**src/rtl/transport_pkg.sv**
```systemverilog
// Shared types and helpers for the record/playback transport controller.
package transport_pkg;

    // Wide enough for any factor up to 16; ports narrow this to SPD_W.
    localparam int SPD_MAX_W = 4;

    typedef enum logic [2:0] {
        ST_P_STOP  = 3'b000,
        ST_P_PLAY  = 3'b010,
        ST_P_PAUSE = 3'b011,
        ST_R_STOP  = 3'b100,
        ST_INIT    = 3'b101,
        ST_R_REC   = 3'b110,
        ST_R_PAUSE = 3'b111
    } state_t;

    typedef struct packed {
        logic                 fast;
        logic [SPD_MAX_W-1:0] mag;
    } speed_t;

    localparam speed_t                SPEED_X1 = '0;
    localparam logic [SPD_MAX_W-1:0]  MAG_ONE  = SPD_MAX_W'(1);

    // Speed moves one step along a line slow(max)..x1..fast(max); simultaneous keys cancel.
    function automatic speed_t next_speed(
        input speed_t      cur,
        input logic        fast,
        input logic        slow,
        input int unsigned max_factor
    );
        speed_t               nxt;
        logic [SPD_MAX_W-1:0] mag_max;
        nxt     = cur;
        mag_max = SPD_MAX_W'(max_factor - 1);
        if (fast && !slow) begin
            if (cur.mag == '0) begin
                nxt.fast = 1'b1;
                nxt.mag  = MAG_ONE;
            end else if (!cur.fast) begin
                nxt.mag = cur.mag - MAG_ONE;
            end else if (cur.mag < mag_max) begin
                nxt.mag = cur.mag + MAG_ONE;
            end
        end else if (slow && !fast) begin
            if (cur.mag == '0) begin
                nxt.fast = 1'b0;
                nxt.mag  = MAG_ONE;
            end else if (cur.fast) begin
                nxt.mag = cur.mag - MAG_ONE;
            end else if (cur.mag < mag_max) begin
                nxt.mag = cur.mag + MAG_ONE;
            end
        end
        if (nxt.mag == '0) begin
            nxt.fast = 1'b0;
        end
        return nxt;
    endfunction

endpackage

```
**src/rtl/transport_ctrl_play_addr_gen.sv**
```systemverilog
// Speed-aware playback read-address and repeat-phase stepper with end-of-recording detection.
module play_addr_gen #(
    parameter int ADDR_W = 20,
    parameter int SPD_W  = 4
) (
    input  logic              clk,
    input  logic              rst_n,
    input  logic              clr,
    input  logic              step,
    input  logic              fast,
    input  logic [SPD_W-1:0]  mag,
    input  logic [ADDR_W:0]   rec_len,
    output logic [ADDR_W-1:0] addr,
    output logic [SPD_W-1:0]  phase,
    output logic              done
);

    logic [ADDR_W:0] addr_inc;
    logic [ADDR_W:0] addr_next;
    logic            advance;

    // In slow mode a word is repeated mag+1 times before the address moves on.
    // Using >= keeps the phase bounded if the slow factor drops mid-repeat.
    always_comb begin
        advance   = fast || (mag == '0) || (phase >= mag);
        addr_inc  = fast ? ((ADDR_W+1)'(mag) + (ADDR_W+1)'(1)) : (ADDR_W+1)'(1);
        addr_next = {1'b0, addr} + (advance ? addr_inc : '0);
    end

    assign done = step && (addr_next >= rec_len);

    always_ff @(posedge clk) begin
        if (!rst_n || clr) begin
            addr  <= '0;
            phase <= '0;
        end else if (step) begin
            if (done) begin
                addr  <= '0;
                phase <= '0;
            end else if (advance) begin
                addr  <= addr_next[ADDR_W-1:0];
                phase <= '0;
            end else begin
                phase <= phase + SPD_W'(1);
            end
        end
    end

endmodule

```
**src/rtl/transport_ctrl.sv**
```systemverilog
// Record/playback transport controller: transport FSM, play speed register,
// record address/length tracking and playback address generation.
//   state      | meaning
//   ST_INIT    | waiting for codec init to finish
//   ST_P_STOP  | play side idle, speed selectable
//   ST_P_PLAY  | issuing read addresses on DSP requests
//   ST_P_PAUSE | playback position held
//   ST_R_STOP  | record side idle
//   ST_R_REC   | writing accepted samples to SRAM
//   ST_R_PAUSE | record position held
module transport_ctrl
    import transport_pkg::*;
#(
    parameter int ADDR_W     = 20,
    parameter int MAX_FACTOR = 8,
    parameter int SPD_W      = 4
) (
    input  logic              i_clk,
    input  logic              i_rst_n,
    input  logic              i_init_done,
    input  logic              i_mode,
    input  logic              i_play_rec,
    input  logic              i_stop,
    input  logic              i_fast,
    input  logic              i_slow,
    input  logic              i_rec_valid,
    input  logic              i_play_req,
    output logic [2:0]        o_state,
    output logic              o_speed_fast,
    output logic [SPD_W-1:0]  o_speed_mag,
    output logic [ADDR_W-1:0] o_rec_addr,
    output logic              o_rec_we,
    output logic [ADDR_W-1:0] o_play_addr,
    output logic              o_play_addr_valid,
    output logic [SPD_W-1:0]  o_play_phase,
    output logic [ADDR_W:0]   o_rec_len,
    output logic              o_full,
    output logic              o_play_done
);

    state_t            state;
    state_t            state_nxt;
    speed_t            speed;
    speed_t            speed_nxt;
    speed_t            speed_key;
    logic [ADDR_W-1:0] rec_addr;
    logic [ADDR_W-1:0] rec_addr_nxt;
    logic [ADDR_W:0]   rec_len;
    logic [ADDR_W:0]   rec_len_nxt;
    logic [ADDR_W:0]   rec_len_wr;
    logic              rec_full;
    logic              play_step;
    logic              play_clr;
    logic              play_done;

    assign o_rec_we  = i_rst_n && (state == ST_R_REC) && i_rec_valid;
    assign rec_full  = o_rec_we && (&rec_addr);
    assign play_step = i_rst_n && (state == ST_P_PLAY) && i_play_req;
    assign play_clr  = i_stop && (state != ST_INIT);
    assign speed_key = next_speed(speed, i_fast, i_slow, MAX_FACTOR);

    // A word written in the cycle recording ends still counts toward the length.
    assign rec_len_wr = {1'b0, rec_addr} + (ADDR_W+1)'(o_rec_we);

    always_comb begin
        state_nxt    = state;
        speed_nxt    = speed;
        rec_addr_nxt = rec_addr;
        rec_len_nxt  = rec_len;
        case (state)
            ST_INIT: begin
                if (i_init_done) begin
                    state_nxt = i_mode ? ST_R_STOP : ST_P_STOP;
                end
            end
            ST_P_STOP: begin
                if (i_mode) begin
                    state_nxt = ST_R_STOP;
                end else if (!i_stop) begin
                    if (i_play_rec) begin
                        if (rec_len != '0) begin
                            state_nxt = ST_P_PLAY;
                        end
                    end else begin
                        speed_nxt = speed_key;
                    end
                end
            end
            ST_P_PLAY: begin
                if (i_stop || play_done) begin
                    state_nxt = ST_P_STOP;
                end else if (i_play_rec) begin
                    state_nxt = ST_P_PAUSE;
                end else begin
                    speed_nxt = speed_key;
                end
            end
            ST_P_PAUSE: begin
                if (i_stop) begin
                    state_nxt = ST_P_STOP;
                end else if (i_play_rec) begin
                    state_nxt = ST_P_PLAY;
                end else begin
                    speed_nxt = speed_key;
                end
            end
            ST_R_STOP: begin
                if (!i_mode) begin
                    state_nxt = ST_P_STOP;
                end else if (!i_stop && i_play_rec) begin
                    state_nxt = ST_R_REC;
                end
            end
            ST_R_REC: begin
                if (rec_full || i_stop) begin
                    state_nxt    = ST_R_STOP;
                    rec_len_nxt  = rec_len_wr;
                    rec_addr_nxt = '0;
                end else begin
                    if (o_rec_we) begin
                        rec_addr_nxt = rec_addr + ADDR_W'(1);
                    end
                    if (i_play_rec) begin
                        state_nxt = ST_R_PAUSE;
                    end
                end
            end
            ST_R_PAUSE: begin
                if (i_stop) begin
                    state_nxt    = ST_R_STOP;
                    rec_len_nxt  = {1'b0, rec_addr};
                    rec_addr_nxt = '0;
                end else if (i_play_rec) begin
                    state_nxt = ST_R_REC;
                end
            end
            default: begin
                state_nxt = ST_INIT;
            end
        endcase
        // Bit 2 set covers INIT and every record-side state.
        if (state_nxt[2] || ((state_nxt == ST_P_STOP) && (state != ST_P_STOP))) begin
            speed_nxt = SPEED_X1;
        end
    end

    always_ff @(posedge i_clk) begin
        if (!i_rst_n) begin
            state    <= ST_INIT;
            speed    <= SPEED_X1;
            rec_addr <= '0;
            rec_len  <= '0;
        end else begin
            state    <= state_nxt;
            speed    <= speed_nxt;
            rec_addr <= rec_addr_nxt;
            rec_len  <= rec_len_nxt;
        end
    end

    play_addr_gen #(
        .ADDR_W (ADDR_W),
        .SPD_W  (SPD_W)
    ) u_play_addr_gen (
        .clk     (i_clk),
        .rst_n   (i_rst_n),
        .clr     (play_clr),
        .step    (play_step),
        .fast    (speed.fast),
        .mag     (SPD_W'(speed.mag)),
        .rec_len (rec_len),
        .addr    (o_play_addr),
        .phase   (o_play_phase),
        .done    (play_done)
    );

    assign o_state           = state;
    assign o_speed_fast      = speed.fast;
    assign o_speed_mag       = SPD_W'(speed.mag);
    assign o_rec_addr        = rec_addr;
    assign o_rec_len         = rec_len;
    assign o_play_addr_valid = play_step;
    assign o_full            = rec_full;
    assign o_play_done       = play_done;

endmodule

```
**config.mk**
```make
export PLATFORM = asap7
export DESIGN_NAME = transport_ctrl
export DESIGN_NICKNAME = d
export VERILOG_FILES = /design/src/rtl/transport_pkg.sv /design/src/rtl/transport_ctrl_play_addr_gen.sv /design/src/rtl/transport_ctrl.sv
export SDC_FILE = /design/constraint.sdc
export NUM_CORES = 1
export LEC_CHECK = 0
export ABC_AREA = 1
export BUFFER_PORTS_ARGS = -buffer_cell BUFx4_ASAP7_75t_R
export CORE_MARGIN = 1.5
export CORE_UTILIZATION = 55
export CORNER = TC
export CTS_CLUSTER_DIAMETER = 25
export DETAILED_ROUTE_END_ITERATION = 6
export GPL_TIMING_DRIVEN = 0
export PLACE_DENSITY = 0.77
export SLEW_MARGIN = 20
export SYNTH_ARGS = -nofsm -noshare
export SYNTH_HDL_FRONTEND = slang
export SYNTH_HIERARCHICAL = 1
export SYNTH_MINIMUM_KEEP_SIZE = 0
export SYNTH_SLANG_ARGS = --single-unit
```
**constraint.sdc**
```tcl
# times in ps, capacitances in fF
create_clock -name i_clk -period 840 [get_ports i_clk]
set_input_delay 126 -clock i_clk [delete_from_list [all_inputs] [get_ports i_clk]]
set_output_delay 126 -clock i_clk [all_outputs]
set_load 5 [all_outputs]
```
==> out/results.tsv, run 1 <==
metric	value	unit
ys_seq_area_share	21.7	%
synth_cell_types	40	
intPower	0.000156	W
finClkSkew	4.32	ps
p_comb_share	9.9	%
io_pins	87	
cp-endpoint	o_play_done	
p_seq_share	50.3	%
clock_sinks	73	
fp-row-count	49	
io_buffer_count	85	
grt_max_degree	12	
cp_top_family	buffers and inverters	
timing.max_slew.rel_slack	62.2	%
htreeDepth	3	
routedWlPerCell	1.91	um
cts-buffers-inserted	9	
clockBufferDepth	2	
cp.buffers_inverters	8	
post-route-drc-count	0	
ir_drop	891	uV
grt_pass1_wl	3240	um
slew_viol_final	0	
drt_first_pass_iters	3	
initialDrtViolationCount	83	
gp_congestion	0.568	
worstPathCellList	BUFx3 -> INVx2 -> BUFx6f -> NAND3x2 -> NOR2x2 -> NAND2x2 -> NOR2x1 -> AOI21x1 -> INVx1 -> AOI21x1 -> AOI21x1 -> BUFx6f -> NAND2x2 -> NOR2x2 -> NAND2x2 -> AOI21x1 -> OAI21x1 -> NOR2x2 -> NAND2x2 -> NOR3x1 -> OAI21x1 -> BUFx6f -> INVx1 -> BUFx4	
r2r_start	o_speed_mag[0]$_SDFFE_PP0P_	
period_needed	811	ps
chipHeight	16.4	um
synth_nets	872	
reg2reg_depth	31	
p_clk_share	39.8	%
finalHoldViolations	0	
setup_viol	0	
coreArea	176	um2
layout.nets	971	
grt_pass1_vias	6629	
leakagePower	126	nW
ys.flop_type	DFFHQNx1	
p_sw_share	24.0	%
synthToLayoutAreaGrowth	14.3	%
crit_fanout	10	
timing.rr.end	o_speed_mag[2]$_SDFFE_PP0P_	
worstPathArrival	685	ps
ys_seq_elements	73	
finalCritPeriodShare	96.5	%
synth_area	98.1	um2
path_class	flop to output port	
ant_nets	0	
path_depth	24	
grt_usage	9.30	%
fin_tns_setup	0	ps
wl_m3	1030	um
crit_path_end_kind	output port	
cp_slowest_cell	DFFHQNx1	
initial_core_util	55.6	%
path_clk_slew	23	ps
fmax	1.23	GHz
clock_latency	64	ps
cts-root-buf	BUFx4	
p_per_area	1830	mW/mm2
grt_remaining_overflow	0	
dpl.hpwl	1660	um
stdcell_count	1062	
synth_warnings	33	
r2r_slack	97	ps
hp-class	flop to flop	
syn_avg_cell_area	0.114	um2
cp-startpoint	o_speed_mag[0]$_SDFFE_PP0P_	
wl_m2	789	um
fp.dieArea	267	um2
crit_required	714	ps
tritoncts	built	
m4_length	166	um
placed_cells	1044	
cap_viol_max_count	0	
vias_per_cell	6.83	
rsz0062_at_grt	false	
utilization	63.5	%
tightest_slew	121	ps
outcome	finished, final reports clean	
die_x	16.4	um
startpoint_type	flop	
synth_cells	861	
drive_gt1_share	33.5	%
p_switching	0.0000494	W
synthArstFlopShare	0	%
routed_wl	2030	um
cpPeakStageDelay	52	ps
antenna_cells	0	
power.total	0.000206	W
dr_total_vias	7254	
==> how the worst min path moves through the flow <==
| stage | from | endpoint | cells after the start |
|---|---|---|---|
| finish | o_rec_addr[1]$_SDFFE_PN0P_ | o_rec_addr[1]$_SDFFE_PN0P_ | 1 |
| global route | o_rec_addr[1]$_SDFFE_PN0P_ | o_rec_addr[1]$_SDFFE_PN0P_ | 1 |
| CTS | o_rec_addr[1]$_SDFFE_PN0P_ | o_rec_addr[1]$_SDFFE_PN0P_ | 1 |
| detailed placement | o_rec_addr[1]$_SDFFE_PN0P_ | o_rec_addr[1]$_SDFFE_PN0P_ | 1 |
| global placement | o_rec_addr[1]$_SDFFE_PN0P_ | o_rec_addr[1]$_SDFFE_PN0P_ | 1 |
| floorplan | o_rec_addr[9]$_SDFFE_PN0P_ | o_rec_addr[9]$_SDFFE_PN0P_ | 1 |
==> layout make-up <==
cell class                 count  area, um2
multi-input combinational    611       67.2
fill                        1039       64.4
sequential                    73       21.3
timing repair buffer          88       9.00
inverter                     148       6.77
buffer                        29       3.00
tap                           98       2.86
clock buffer                  15       2.03
==> power by group through the flow <==
stage	combinational [W]	sequential [W]	clock, W
floorplan	0.0000160	0.000108	0
global route	0.0000212	0.000103	0.0000859
CTS	0.0000204	0.000103	0.0000828
finish	0.0000203	0.000103	0.0000819
global placement	0.0000203	0.000108	0
detailed placement	0.0000203	0.000108	0
==> metal layers <==
metal  share of wire (%)  vias up  GRT usage (%)
M1                     -     2954              -
M2                    39     3894           21.0
M3                    51      342           19.8
M4                   8.2       64           2.28
M5                   2.2        0           1.77
M6                     0        0              0
M7                     0        -              0
==> registers in the layout, indices dropped and copies added, names as in the netlist <==
| signal | count |
|---|---|
| u_play_addr_gen/addr | 20 |
| o_rec_len | 21 |
| o_rec_addr | 20 |
| o_state | 3 |
| u_play_addr_gen/phase | 4 |
| o_speed_fast | 1 |
| o_speed_mag | 4 |
==> cells in the mapped netlist (5+ instances only) <==
master,n,area share [%]
OAI21x1,48,5.7
AND3x2,12,1.2
AO21x1,41,3.7
DFFHQNx1,73,22
NAND3x1,35,5.7
AND2x2,45,4.0
BUFx6f,8,1.2
OR3x1,10,0.89
OA21x2,42,4.4
INVx1,139,6.2
OA211x2,5,0.59
BUFx2,18,1.3
AND3x1,35,3.1
XOR2x2,33,5.4
AOI21x1,58,6.9
NAND2x2,12,1.8
NOR3x1,8,1.3
OR2x2,5,0.45
NAND2x1,83,7.4
NOR2x2,9,1.3
INVx2,8,0.48
NOR2x1,91,8.1
AND4x1,7,0.73
==> layout by cell type, fill, tap and decap left out, types with 41 or more instances in the layout <==
cell type / synthesis / routed
AND2x2: 45 / 45
OA21x2: 42 / 42
NAND2x1: 83 / 83
AOI21x1: 58 / 58
DFFHQNx1: 73 / 73
INVx1: 139 / 134
BUFx4: 0 / 94
OAI21x1: 48 / 48
AO21x1: 41 / 41
NOR2x1: 91 / 91
==> worst reg2reg max path, delay by kind of cell (launching register included) <==
family,cells,stage delay (ps)
flops,1,52
simple gates,14,297
buf+inv,7,186
compound gates,10,197
==> logic make-up (layout without fill, tap and decap cells) <==
kind of cell | Yosys count | after routing | synth area share [%]
fa+ha+maj | 2 | 2 | 0.342
buf+inv | 177 | 280 | 9.83
xor+xnor | 39 | 39 | 6.41
simple gates | 367 | 367 | 38.9
compound gates | 203 | 203 | 22.8
flops | 73 | 73 | 21.7
==> what timing repair did <==
item,CTS,global route
gates resized for setup,1,8
hold buffers,0,0
pin swaps,2,0
setup buffers,3,0
setup endpoints to repair,1,1
==> through the flow <==
step | setup WS [ps] | area (um2) | hold WS [ps]
finish | 29.0 | 112 | 67.1
global route | 3.74 | 112 | 71.1
CTS | 7.89 | 112 | 67.1
detailed placement | 10.8 | 110 | 67.2
global placement | 18.1 | 110 | 66.8
floorplan | 50.0 | 98.1 | 63.9
Note: power is estimated with default switching activity, not from simulation.
==> run 2: changes to the inputs <==
PLACE_DENSITY = 0.75   (was 0.77)
==> run 2 against run 1 <==
Cell area up 0.20%; count of clock-buffer cells in the layout grew 1; critical path type unchanged; flip-flop and latch count is the same; clock skew grew 0.14 ps; clock power decreased by 2%; highest routed layer unchanged; die area did not move; register-to-register slack gained 7 ps; via count shrank 0.12%; largest power group unchanged; first-iteration DRC count up 42%.
==> out/results.tsv, run 2 (synthesis results as in run 1) <==
metric	value	unit	change
worstPathArrival	680	ps	-5 ps
clock_sinks	73		unchanged
fin_tns_setup	0	ps	unchanged
routed_wl	2050	um	+1.3%
post-route-drc-count	0		unchanged
initial_core_util	55.6	%	unchanged
ir_drop	887	uV	-0.44%
dpl.hpwl	1670	um	+0.77%
fmax	1.24	GHz	+0.65%
cts-buffers-inserted	9		unchanged
layout.nets	973		+0.21%
grt_pass1_wl	3310	um	+2.3%
drt_first_pass_iters	4		+1
cts_hold_buf	0		unchanged
timing.max_slew.rel_slack	61.7	%	-0.44 points
slew_viol_final	0		unchanged
finalHoldViolations	0		unchanged
grt_remaining_overflow	0		unchanged
tightest_slew	123	ps	+1.42 ps
p_seq_share	50.6	%	+0.3 points
drive_gt1_share	33.7	%	+0.21 points
design_area	112	um2	+0.20%
ant_nets	0		unchanged
cpPeakStageDelay	52	ps	about the same
worstPathCellList	BUFx3 -> INVx2 -> BUFx6f -> NAND3x2 -> NOR2x2 -> NAND2x2 -> NOR2x1 -> AOI21x1 -> INVx1 -> AOI21x1 -> NOR3x1 -> NAND2x1 -> INVx2 -> OAI21x1 -> NAND2x1 -> NAND2x1 -> NOR2x2 -> NAND2x2 -> NOR3x1 -> OAI21x1 -> BUFx6f -> INVx1 -> BUFx4		
crit_required	714	ps	about the same
leakagePower	126	nW	+0.40%
crit_path_end_kind	output port		
startpoint_type	flop		
crit_fanout	10		unchanged
p_comb_share	10.0	%	about the same
p_switching	0.0000497	W	+0.52%
grt_max_degree	12		unchanged
utilization	63.6	%	+0.12 points
place_area	110	um2	unchanged
period_needed	806	ps	-5.24 ps
finClkSkew	4.46	ps	+0.143 ps
cap_viol_max_count	0		unchanged
tritoncts	built		
grt_usage	9.58	%	+0.29 points
mostFrequentLayoutCell	INVx1		
p_per_area	1820	mW/mm2	-0.88%
path_class	flop to output port		
p_clk_share	39.4	%	-0.4 points
p_sw_share	24.3	%	+0.29 points
cp.buffers_inverters	8		unchanged
layout_common_cells	INVx1 (134), BUFx4 (94), NOR2x1 (91), NAND2x1 (83), DFFHQNx1 (73)		
io_pins	87		unchanged
cp_top_family	simple AND/OR/NAND/NOR gates		
coreArea	176	um2	unchanged
gp_congestion	0.569		+0.21%
dr_total_vias	7245		-0.12%
clock_latency	64	ps	about the same
path_clk_slew	23	ps	about the same
nFillCells	1044		+0.48%
cp_slowest_cell	DFFHQNx1		
cts-root-buf	BUFx4		
die_x	16.4	um	unchanged
intPower	0.000154	W	-1.1%
io_buffer_count	85		unchanged
outcome	finished, final reports clean		
clockBufferDepth	2		unchanged
rsz0062_at_grt	false		
finalCritPeriodShare	95.9	%	-0.62 points
vias_per_cell	6.80		-0.41%
grt_pass1_vias	6760		+2.0%
timing.critical_path.mode_cell	NAND2x1		
fp.dieArea	267	um2	unchanged
hp-class	flop to flop		
setup_viol	0		unchanged
initialDrtViolationCount	118		+42%
fp-row-count	49		unchanged
routedWlPerCell	1.93	um	+1.0%
htreeDepth	3		unchanged
chipHeight	16.4	um	unchanged
largest_register_ffs	21		unchanged
synthToLayoutAreaGrowth	14.5	%	
antenna_cells	0		unchanged
==> run 2: what timing repair did <==
| action | in CTS | in global routing |
|---|---|---|
| setup buffers | 3 | 2 |
| resized for setup | 1 | 8 |
| pin swaps | 2 | 0 |
| setup endpoints to repair | 1 | 1 |
==> run 2: routing by layer <==
metal / up-vias / GRT usage, % / routed length [um]
M4: 74 / 2.22 / 170
M1: 2960 / - / -
M3: 351 / 19.6 / 1020
M6: 0 / 0 / 0
M2: 3860 / 22.0 / 803
M5: 0 / 2.54 / 62
M7: - / 0 / 0
==> run 2: worst paths after layout <==
path | from | to | slack, ps | cells past startpoint
setup / recovery | o_speed_mag[0]$_SDFFE_PP0P_ | o_play_done | 34 | 23
hold reg to reg | o_rec_addr[1]$_SDFFE_PN0P_ | o_rec_addr[1]$_SDFFE_PN0P_ | 69 | 1
setup reg to reg | o_speed_mag[0]$_SDFFE_PP0P_ | o_speed_mag[3]$_SDFFE_PP0P_ | 103 | 30
hold / removal | o_rec_addr[1]$_SDFFE_PN0P_ | o_rec_addr[1]$_SDFFE_PN0P_ | 69 | 1
==> run 2: power groups by stage <==
stage | clock, W | combinational, W | sequential [W]
after floorplan | 0 | 0.0000160 | 0.000108
after global placement | 0 | 0.0000204 | 0.000108
after detailed placement | 0 | 0.0000204 | 0.000108
after CTS | 0.0000812 | 0.0000205 | 0.000103
after global routing | 0.0000840 | 0.0000213 | 0.000103
final | 0.0000804 | 0.0000204 | 0.000103
==> run 2: per-stage QoR <==
stage                     std cells  total power (W)  hold slack, ps  worst slack (ps)
after floorplan                 861         0.000124            63.9              50.0
after global placement         1044         0.000128            67.0              13.8
after detailed placement       1044         0.000128            68.4              14.0
after CTS                      1063         0.000205            68.7              5.34
after global routing           1065         0.000209            71.3              1.86
final                          1065         0.000204            68.7              34.2
==> run 2: final cells by class <==
class	count	area (um2)	area share, %
Sequential cell	73	21.3	19.0
Multi-Input combinational cell	611	67.2	59.8
Clock buffer	16	2.01	1.79
Buffer	29	3.00	2.67
Tap cell	98	2.86	2.54
Timing Repair Buffer	90	9.23	8.22
Inverter	148	6.77	6.02
==> run 3: changes to the inputs <==
CORE_UTILIZATION = 60   (was 55)
PLACE_DENSITY = 0.81   (was 0.75)
SYNTH_HIERARCHICAL = default   (was 1)
SYNTH_MINIMUM_KEEP_SIZE = default   (was 0)
==> run 3 against run 2 <==
Die area decreased by 12%; synthesized cell count shrank 7.1%; critical endpoint unchanged; clock skew increased by 1.3 ps; routed wire length is 1.7% lower; largest power group unchanged; critical path type unchanged; sequential share of layout area increased by 1.1 points; global-route usage up 1.0 points; sequential power is essentially flat.
==> out/results.tsv, run 3 <==
metric	value	unit	change
finalCritPeriodShare	94.4	%	-1.5 points
io_buffer_count	85		unchanged
layout_common_cells	INVx1 (133), BUFx4 (94), NAND2x1 (81), NOR2x1 (79), DFFHQNx1 (73)		
wl_m3	1030	um	+0.79%
synth_cell_types	41		+2.5%
synth_top_area_share	23.2	%	+1.5 points
ys_seq_area_share	23.2	%	+1.5 points
post-route-drc-count	0		unchanged
routedWlPerCell	2.04	um	+5.7%
finalHoldViolations	0		unchanged
tightest_slew	88.5	ps	-34.1 ps
timing.rr.end	u_play_addr_gen.addr[13]$_SDFFE_PP0P_		
grt_remaining_overflow	0		unchanged
crit_required	714	ps	about the same
drt_first_pass_iters	4		unchanged
min_to	u_play_addr_gen.addr[13]$_SDFFE_PP0P_		
vias_per_cell	7.06		+3.8%
tritoncts	built		
synth_warnings	1		-97%
p_per_area	2030	mW/mm2	+12%
synthToLayoutAreaGrowth	15.6	%	
worstPathArrival	667	ps	-13 ps
fp-row-count	45		-8.2%
dr_total_vias	7000		-3.4%
synth_area_leader_cell	DFFHQNx1		
ys.flop_type	DFFHQNx1		
fmax	1.26	GHz	+1.6%
r2r_slack	211	ps	+108 ps
hp-class	flop to flop		
path_clk_slew	29	ps	+6 ps
io_pins	87		unchanged
grt_pass1_wl	3210	um	-3.1%
outcome	finished, final reports clean		
ys_seq_elements	73		unchanged
ant_nets	0		unchanged
min-delay-start	u_play_addr_gen.addr[13]$_SDFFE_PP0P_		
cp_top_family	simple AND/OR/NAND/NOR gates		
timing.max_slew.rel_slack	72.4	%	+11 points
synthArstFlopShare	0	%	unchanged
whs_path_depth	1		unchanged
r2r_start	o_speed_fast$_SDFFE_PP0P_		
whs	56.2	ps	-12.5 ps
place_area	103	um2	-6.0%
leakagePower	119	nW	-5.6%
path_class	flop to output port		
cp_slowest_cell	DFFHQNx1		
gp_congestion	0.565		-0.84%
synth_common_cells	INVx1 (133), NAND2x1 (81), NOR2x1 (79)		
wl_m2	755	um	-6.0%
crit_path_end_kind	output port		
largest_register_ffs	21		unchanged
synth.area.top_cells	DFFHQNx1 (23%), OAI21x1 (8.8%), XOR2x2 (8.2%)		
top_layer	M5		
postCtsSetupRepairBufs	0		-3
synthMostInstantiatedCell	INVx1		
clock_sinks	73		unchanged
m4_length	198	um	+16%
layout.nets	907		-6.8%
grt_usage	10.6	%	+1.0 points
fp.dieArea	236	um2	-12%
synth_area	91.8	um2	-6.5%
routed_wl	2020	um	-1.7%
clock_latency	68	ps	+4 ps
cts_resized	0		-1
finClkSkew	5.81	ps	+1.35 ps
drive_gt1_share	33.2	%	-0.53 points
reg2reg_depth	22		-27%
crit_fanout	10		unchanged
cp.buffers_inverters	5		-3
timing.critical_path.mode_cell	NAND2x1		
path_depth	21		-8.7%
coreArea	150	um2	-15%
startpoint_type	flop		
synth_cells	800		-7.1%
setup_viol	0		unchanged
initialDrtViolationCount	144		+22%
grt_pass1_vias	6571		-2.8%
cap_viol_max_count	0		unchanged
design_area	106	um2	-5.6%
initial_core_util	61.3	%	+5.8 points
grt_max_degree	16		+4
die_x	15.4	um	-6.0%
htreeDepth	3		unchanged
worstPathCellList	BUFx4f -> NOR2x1 -> NAND2x1 -> NAND2x1 -> NAND2x1 -> OAI21x1 -> NOR2x1 -> AOI21x1 -> NAND2x2 -> NOR2x2 -> NAND2x2 -> NAND2x1 -> NOR2x1 -> AOI21x1 -> OAI21x1 -> AO21x1 -> OAI21x1 -> BUFx6f -> BUFx4f -> INVx1 -> BUFx4		
antenna_cells	0		unchanged
cts-root-buf	BUFx4		
ir_drop	1190	uV	+34%
synth_nets	811		-7.0%
period_needed	793	ps	-12.6 ps
rsz0062_at_grt	false		
chipHeight	15.4	um	-6.0%
clockBufferDepth	2		unchanged
nFillCells	853		-18%
dpl.hpwl	1670	um	about the same
pre_cts_ws	123	ps	+109 ps
cts_hold_buf	0		unchanged
cpPeakStageDelay	73	ps	+21 ps
syn_avg_cell_area	0.115	um2	+0.68%
slew_viol_final	0		unchanged
fin_tns_setup	0	ps	unchanged
mostFrequentLayoutCell	INVx1		
cts-buffers-inserted	9		unchanged
setup_ws	46.8	ps	+12.6 ps
-- run 3: cell count changes after synthesis, moves of 6 or more --
cell	before	now
NOR2x1	91	79
INVx1	139	133
AND3x1	35	46
AND2x2	45	21
NAND3x1	35	13
NAND2x2	12	20
AND3x2	12	5
OAI21x1	48	69
AO21x1	41	22
OA211x2	5	13
XOR2x2	33	47
AOI21x1	58	34
-- run 3: how the worst max path moves through the flow --
stage	start	to	slack (ps)
2_1_floorplan	o_speed_fast$_SDFFE_PP0P_	o_play_done	189
3_3_place_gp	o_speed_fast$_SDFFE_PP0P_	o_play_done	134
3_5_place_dp	o_speed_fast$_SDFFE_PP0P_	o_play_done	123
4_1_cts	o_speed_fast$_SDFFE_PP0P_	o_play_done	46
5_1_grt	o_speed_fast$_SDFFE_PP0P_	o_play_done	21
6_report	o_speed_fast$_SDFFE_PP0P_	o_play_done	47
-- run 3: report_power, final --
group,total [W],switching [W],internal [W]
Clock,0.0000929,0.0000455,0.0000473
Combinational,0.0000187,0.0000113,0.00000733
Sequential,0.000104,0.000000753,0.000103
Total,0.000215,0.0000576,0.000158
-- run 3: layout make-up --
| cell class | count | area, um2 | area share (%) |
|---|---|---|---|
| buffer | 24 | 2.77 | 2.61 |
| clock inverter | 5 | 1.21 | 1.14 |
| timing repair buffer | 85 | 8.68 | 8.18 |
| tap | 90 | 2.62 | 2.47 |
| multi-input combinational | 559 | 61.1 | 57.6 |
| sequential | 73 | 21.3 | 20.1 |
| clock buffer | 11 | 1.79 | 1.69 |
| inverter | 144 | 6.59 | 6.21 |
-- run 3: per-stage QoR --
| step | power [W] | utilization (%) | std cells |
|---|---|---|---|
| after floorplan | 0.000122 | - | 800 |
| after global placement | 0.000127 | 68.9 | 975 |
| after global routing | 0.000220 | 70.9 | 991 |
| final | 0.000215 | 70.9 | 991 |
| after CTS | 0.000216 | 70.9 | 991 |
| after detailed placement | 0.000127 | 68.9 | 975 |
-- run 3: cells by family after synthesis --
logic type               synth area share, %
buffers and inverters                   10.2
XOR/XNOR                                8.58
flip-flops                              23.2
AO/OA/AOI/OAI                           21.8
adder cells (fa/ha/maj)                0.509
AND/OR/NAND/NOR                         35.7
-- run 3: per-layer routing --
| layer | vias up | GRT usage [%] |
|---|---|---|
| M1 | 2770 | - |
| M2 | 3751 | 23.4 |
| M3 | 415 | 22.3 |
| M4 | 64 | 3.36 |
| M5 | 0 | 1.95 |
| M6 | 0 | 0 |
| M7 | - | 0 |
